$ cat src/rtl/store_write_buffer.sv
// Store write buffer: aligns MEM-stage stores into byte lanes and queues
// them in a small FIFO that drains into the data RAM on ack.
module store_write_buffer #(
    parameter int DEPTH = 2
) (
    input  logic        clk,
    input  logic        rst,
    input  logic        store_valid,
    output logic        store_ready,
    input  logic [31:0] store_addr,
    input  logic [31:0] store_data,
    input  logic [3:0]  mem_sel,
    output logic        ram_write_en,
    output logic [31:0] ram_addr,
    output logic [3:0]  ram_write_sel,
    output logic [31:0] ram_write_data,
    input  logic        ram_write_ack,
    output logic        misalign_err,
    input  logic [31:0] load_check_addr,
    output logic        load_conflict,
    output logic        empty
);

    localparam int AW = $clog2(DEPTH);

    logic [31:0]   r_addr [DEPTH];
    logic [3:0]    r_sel  [DEPTH];
    logic [31:0]   r_data [DEPTH];
    logic [AW-1:0] r_wptr;
    logic [AW-1:0] r_rptr;
    logic [AW:0]   r_count;
    logic          r_mis;

    logic          w_ok;
    logic [3:0]    w_sel;
    logic [31:0]   w_data;
    logic [31:0]   w_waddr;
    logic [31:0]   w_lca;
    logic          w_empty;
    logic          w_full;
    logic          w_acc;
    logic          w_push;
    logic          w_pop;
    logic          w_lc;
    logic [AW-1:0] w_off;

    always_comb begin
        w_ok   = 1'b0;
        w_sel  = 4'b0000;
        w_data = 32'h0;
        case (mem_sel)
            4'b0001: begin
                w_ok   = 1'b1;
                w_sel  = 4'b0001 << store_addr[1:0];
                w_data = {4{store_data[7:0]}};
            end
            4'b0011: begin
                w_ok   = !store_addr[0];
                w_sel  = store_addr[1] ? 4'b1100 : 4'b0011;
                w_data = {2{store_data[15:0]}};
            end
            4'b1111: begin
                w_ok   = (store_addr[1:0] == 2'b00);
                w_sel  = 4'b1111;
                w_data = store_data;
            end
            default: ;
        endcase
    end

    assign w_waddr = {store_addr[31:2], 2'b00};
    assign w_lca   = load_check_addr & 32'hFFFF_FFFC;
    assign w_empty = (r_count == '0);
    assign w_full  = (r_count == (AW+1)'(DEPTH));
    assign w_acc   = store_valid && !w_full;
    assign w_push  = w_acc && w_ok;
    assign w_pop   = !w_empty && ram_write_ack;

    always_ff @(posedge clk or negedge rst) begin
        if (!rst) begin
            r_wptr  <= '0;
            r_rptr  <= '0;
            r_count <= '0;
            r_mis   <= 1'b0;
        end else begin
            r_mis <= w_acc && !w_ok;
            if (w_push) r_wptr <= r_wptr + AW'(1);
            if (w_pop)  r_rptr <= r_rptr + AW'(1);
            case ({w_push, w_pop})
                2'b10:   r_count <= r_count + 1'b1;
                2'b01:   r_count <= r_count - 1'b1;
                default: ;
            endcase
        end
    end

    // Entry payload is not reset; validity comes only from pointers/count.
    always_ff @(posedge clk) begin
        if (w_push) begin
            r_addr[r_wptr] <= w_waddr;
            r_sel[r_wptr]  <= w_sel;
            r_data[r_wptr] <= w_data;
        end
    end

    always_comb begin
        w_lc  = 1'b0;
        w_off = '0;
        for (int i = 0; i < DEPTH; i++) begin
            w_off = AW'(i) - r_rptr;
            if (({1'b0, w_off} < r_count) && (r_addr[i] == w_lca))
                w_lc = 1'b1;
        end
    end

    assign store_ready    = !w_full;
    assign empty          = w_empty;
    assign ram_write_en   = !w_empty;
    assign ram_addr       = w_empty ? 32'h0 : r_addr[r_rptr];
    assign ram_write_sel  = w_empty ? 4'h0  : r_sel[r_rptr];
    assign ram_write_data = w_empty ? 32'h0 : r_data[r_rptr];
    assign misalign_err   = r_mis;
    assign load_conflict  = w_lc;

endmodule

$ cat config.mk
export PLATFORM = ihp-sg13g2
export DESIGN_NAME = store_write_buffer
export DESIGN_NICKNAME = d
export VERILOG_FILES = /design/src/rtl/store_write_buffer.sv
export SDC_FILE = /design/constraint.sdc
export NUM_CORES = 1
export LEC_CHECK = 0
export BUFFER_PORTS_ARGS = -buffer_cell sg13g2_buf_1
export CAP_MARGIN = 15
export CORE_MARGIN = 22
export CORE_UTILIZATION = 56
export DETAILED_ROUTE_END_ITERATION = 8
export GPL_TIMING_DRIVEN = 0
export PLACE_DENSITY = 0.81
export SYNTH_ARGS = -nofsm -noshare
export SYNTH_HDL_FRONTEND = slang
export SYNTH_SLANG_ARGS = --single-unit
$ cat constraint.sdc
create_clock -name clk -period 1.4 [get_ports clk]
set_input_delay 0.28 -clock clk [delete_from_list [all_inputs] [get_ports clk]]
set_output_delay 0.28 -clock clk [all_outputs]
set_load 0.01 [all_outputs]
# Word-level counts from Yosys, hierarchy flattened

Memories as Yosys holds them, arrays and structs flattened.
Index checks and enable logic that the tools add are counted.

Add/subtract/negate cells: 6
$mul: 0
Divide/modulo/power cells: 0
Order comparisons: 2
Eq/ne operators: 8
Shift-type cells: 1
Mux-type cells: 12
Bitwise operators: 0
Reductions and logical operators: 13

Operators by type and width:

| cell                | count |
|---|---|
| $pmux 32 s3         | 1 |
| $eq 32x32->1        | 2 |
| $mux 32             | 2 |
| $pmux 4 s3          | 1 |
| $mux 4              | 2 |
| $logic_and 1x1->1   | 6 |
| $eq 2x2->1 const B  | 2 |
| $eq 4x1->1 const B  | 1 |
| $eq 4x2->1 const B  | 1 |
| $eq 4x4->1 const B  | 1 |
| $logic_not 1->1     | 4 |
| $logic_not 2->1     | 2 |
| $lt 1x2->1          | 2 |
| $mux 1              | 4 |
| $pmux 2 s2          | 1 |
| $shl 1x2->4 const A | 1 |
| $pmux 1 s3          | 1 |
| $add 1x1->1 const B | 2 |
| $add 2x1->2 const B | 1 |
| $eq 2x1->1 const B  | 1 |
| $reduce_bool 2->1   | 1 |
| $sub 1x1->1 const A | 2 |
| $sub 2x1->2 const B | 1 |

Flip-flop bits (word level): 5
Bits in latches: 0
Memory bits (writable): 132
Memory bits (read-only): 0
Output and inout port bits: 73
Memories: 3

Memory list:

| name   | depth | width | read ports | clocked after memory_dff | write ports | RTL line | source |
|---|---|---|---|---|---|---|---|
| r_data | 2     | 32    | 1          | 0                        | 1           | 28       | `logic [31:0] r_data [DEPTH];` |
| r_addr | 2     | 30    | 3          | 0                        | 1           | 26       | `logic [31:0] r_addr [DEPTH];` |
| r_sel  | 2     | 4     | 1          | 0                        | 1           | 27       | `logic [3:0] r_sel [DEPTH];` |

# Longest topological paths before layout

Depth after elaboration: 6
Mapped depth: 10
Mapped depth without buffers: 5

# Least setup slack after synthesis

OpenSTA, ideal clock, no wires.

Path kind: input to register
Start point: input mem_sel[2]
End point: memory r_addr[1][13] (netlist bit)
Data arrival time: 1.182 ns
Data required time: 1.282 ns
Setup slack: 0.100 ns
Stages on the path: 10
Buffers on the path: 5
Cells stage by stage: or2_1 buf_1 a21oi_1 o21ai_1 buf_4 or2_1 buf_4 buf_16 buf_16 mux2_1

Longest elaborated chain between the ends: 5
Elaborated cells on any way between the ends: 7

RTL lines:

| element                            | RTL line | source |
|---|---|---|
| start, declared                    | 12       | `input logic [3:0] mem_sel,` |
| $eq 4x4->1 (tied with other cells) | 51       | `case (mem_sel)` |
| $pmux 1 s3 (*)                     | 51       |  |
| $logic_and 1x1->1 (*)              | 76       | `assign w_push = w_acc && w_ok;` |
| $mux 1 (*)                         | 99       | `if (w_push) begin` |
| $mux 1 (not written as such) (*)   | 100      | `r_addr[r_wptr] <= w_waddr;` |
| end, declared                      | 26       |  |

Every way passes the cells marked *; elsewhere a longest branch is shown, timed or not.

==> results.py <==
metrics = {
    "power_and_ir_drop": {
        "clkPwrFrac": 0.254,
        "powerDensity_nw_per_um2": 936,
        "p_int_mw": 14.4,
        "power_mw": 19.7,
        "seq_power_share": 0.394,
        "p_comb_frac": 0.352,
        "p_leak_nw": 459,
        "p_sw_mw": 5.30,
        "vdd_drop_max_mv": 8.60,
        "p_sw_frac": 0.270,
    },
    "placement": {
        "gp_congestion": 0.576,
        "portBuffers": 171,
        "preCtsSetupSlack_ns": -0.887,
        "dp.final_hpwl_um": 26000,
    },
    "hold_path": {
        "hold_class": "primary input to flop",
    },
    "floorplanning": {
        "dieArea_um2": 40200,
        "n_tap_cell": 0,
        "die_h_um": 200,
        "die_width_um": 200,
        "ioPinCount": 177,
        "start_util": 0.566,
        "core_area_um2": 24200,
        "placementRows": 41,
    },
    "global_route": {
        "grt.total_usage": 0.129,
        "grt_pass1_vias": 7087,
        "grt_overflow": 0,
        "antenna_found_initial": 0,
        "grt_pass1_wl_um": 55900,
        "grt_max_degree": 17,
    },
    "yosys": {
        "syn_inst": 725,
        "netlist_area_um2": 13700,
        "yosys-top-cells-count": "mux2_1, dfrbpq_1, nand2_1",
        "synthMostInstantiatedCell": "mux2_1",
        "ys_warn_count": 1,
        "yosysSeqAreaShare": 0.490,
        "synth-seq-cells": 137,
        "synth_top_cell_area_share": 0.490,
        "ys_types": 27,
        "synthTopCellsByArea": "dfrbpq_1, mux2_1, nand2_1, xnor2_1, a21oi_1",
        "syn_area_per_cell_um2": 18.9,
        "synth_top_area_cell": "dfrbpq_1",
        "synth-main-ff-cell": "dfrbpq_1",
    },
    "timing": {
        "post-route-period-util": 1.27,
        "drv_fanout": 1,
        "fin_skew_ns": 0.00794,
        "fin_ws_ns": -0.384,
        "setup_viol": 200,
        "slew_violations": 0,
        "slew_headroom": 0.740,
        "final.setup.tns_ns": -34.72,
        "hold_viol": 0,
        "post-route-min-period_ns": 1.78,
        "max_freq_mhz": 561,
        "grt_setup_unrepaired": "yes",
        "worst_pin_slew_ns": 0.651,
    },
    "detailed_routing": {
        "ant_nets": 0,
        "wirelength_um": 45800,
        "dr_wl_metal3_um": 18000,
        "vias": 7712,
        "dr.first_iter.drc_count": 710,
        "top_layer": "Metal5",
        "viasPerCell": 6.54,
        "first_pass_iters": 7,
        "wl_per_cell_um": 38.9,
        "wl_metal4_um": 5350,
        "drcViolationCount": 0,
        "wl_metal2_um": 22300,
    },
    "final_layout": {
        "areaGrowthSynthToFinish_pct": 53.4,
        "fin_util": 0.869,
        "fin_nets": 1276,
        "antenna_cells": 0,
        "drive_gt1_frac": 0.273,
        "fillers": 631,
    },
    "clocking": {
        "numClockSinks": 137,
        "clock_path_buffers": 3,
        "ctsRootBufferMaster": "buf_8",
        "cts_tree": "done",
        "clk_pin_slew_ns": 0.03,
        "ctsHtreeMaxLevel": 5,
        "postCtsHoldBufs": 0,
        "clk_latency_ns": 0.38,
        "cts_buffers": 49,
    },
    "run_status": {
        "status": "finished, violations left",
        "violations": "max-fanout violations, negative setup slack",
    },
    "worst_setup_path": {
        "cp_max_fo": 3,
        "worst-setup-path-type": "flop to output pin",
        "end_kind": "output pin",
        "cp.required_ns": 1.12,
        "max_stage_delay_ns": 0.22,
        "r2r_setup_slack_ns": -0.23,
        "crit_path_frequent_cell": "nand4_1",
        "critical_path.cell_chain": "xnor2_1 > nand4_1 > nor4_2 > nand4_1 > nand2_1 > buf_2",
        "crit_slowest_cell": "dfrbpq_1",
        "start_kind": "flop",
        "timing.critical_path.arrival_ns": 1.50,
    },
    "job": {
        "cap_violations": 0,
    },
}
[routing by layer]
| metal | vias up | global-route usage |
|---|---|---|
| Metal2 | 3734 | 0.331 |
| Metal1 | 3340 | - |
| Metal4 | 23 | 0.0110 |
| Metal3 | 615 | 0.191 |
| Metal5 | - | 0 |
[area by class of cell]
cell class	count	area, µm²	share of cell area
tie cells	134	973	0.0463
clock inverters	9	49.0	0.00233
multi-input cells	515	6560	0.312
plain buffers	41	1090	0.0520
inverters	20	114	0.00544
clock buffers	49	1500	0.0716
flip-flops and latches	137	6730	0.321
repair buffers	274	3980	0.189
[cell families (layout without fill, tap and decap cells)]
kind of cell	count (synthesis)	in the layout	share of synthesized area
muxes	140	140	0.185
AOI/OAI and AO/OA	101	101	0.0673
other	2	134	0.00106
xor gates and xnor gates	65	65	0.0689
and+or+nand+nor	209	209	0.128
DFF	137	137	0.490
buffers and inverters	71	393	0.0594
[cell usage in the layout, fill, tap and decap left out, types with 3 or more instances in the layout]
cell,Yosys,final
inv_1,20,28
dfrbpq_1,137,125
a21oi_1,69,5
nand3_1,3,3
nor4_1,7,6
buf_4,5,4
or2_1,5,4
nand2_2,0,12
xor2_1,18,18
buf_16,5,68
mux2_1,140,140
nand2b_1,68,68
xnor2_1,47,47
nand4_1,11,11
tiehi,1,132
a21oi_2,0,64
nor2_1,13,13
nand2_1,94,82
dfrbpq_2,0,12
buf_1,30,135
o21ai_1,31,31
buf_2,5,86
buf_8,6,71
[power groups by stage]
stage / clock network [mW] / registers, mW / logic, mW
after floorplan: 0 / 7.40 / 2.51
after global placement: 0 / 7.56 / 3.59
after detailed placement: 0 / 7.61 / 3.82
after CTS: 4.88 / 7.61 / 5.93
after global routing: 5.16 / 7.83 / 7.20
final: 4.99 / 7.75 / 6.91
[what timing repair did]
action | CTS | global route
pin swaps | 39 | 8
resized for setup | 318 | 93
endpoints found under the setup margin | 188 | 180
setup buffers | 39 | 37
[critical path: cells and delay by family, from the launching register on]
kind / cells / cell delay (ns)
xor+xnor: 1 / 0.16
buf+inv: 1 / 0.11
flops: 1 / 0.22
simple gates: 4 / 0.63
[flip-flops by register name, indices dropped and copies added (netlist names)]
register	cells
r_data	64
r_addr	60
r_sel	8
r_count	2
misalign_err	1
r_rptr	1
r_wptr	1
[metrics by stage]
stage	hold WS, ns	cell area [µm²]	cells
6_report	0.108	21000	1179
5_1_grt	0.0836	21000	1179
3_5_place_dp	0.295	16200	1068
4_1_cts	0.0503	19900	1158
3_3_place_gp	0.293	15900	1028
2_1_floorplan	0.281	14700	857
[path summary, 6_finish.rpt]
check                                        startpoint                       to  depth (start not counted)
worst max-delay path            r_addr[0][26]$_DFFE_PP_            load_conflict                          6
worst min-delay path                        store_valid   misalign_err$_DFF_PN0_                          2
worst max register to register   r_count[0]$_DFFE_PN0P_  r_addr[1][13]$_DFFE_PP_                         13
worst min register to register  r_data[1][18]$_DFFE_PP_  r_data[1][18]$_DFFE_PP_                          1
max in group asynchronous                           rst       r_rptr$_DFFE_PN0P_                          1
min in group asynchronous                           rst       r_wptr$_DFFE_PN0P_                          1
No activity file was read; power rests on OpenSTA's default activity.
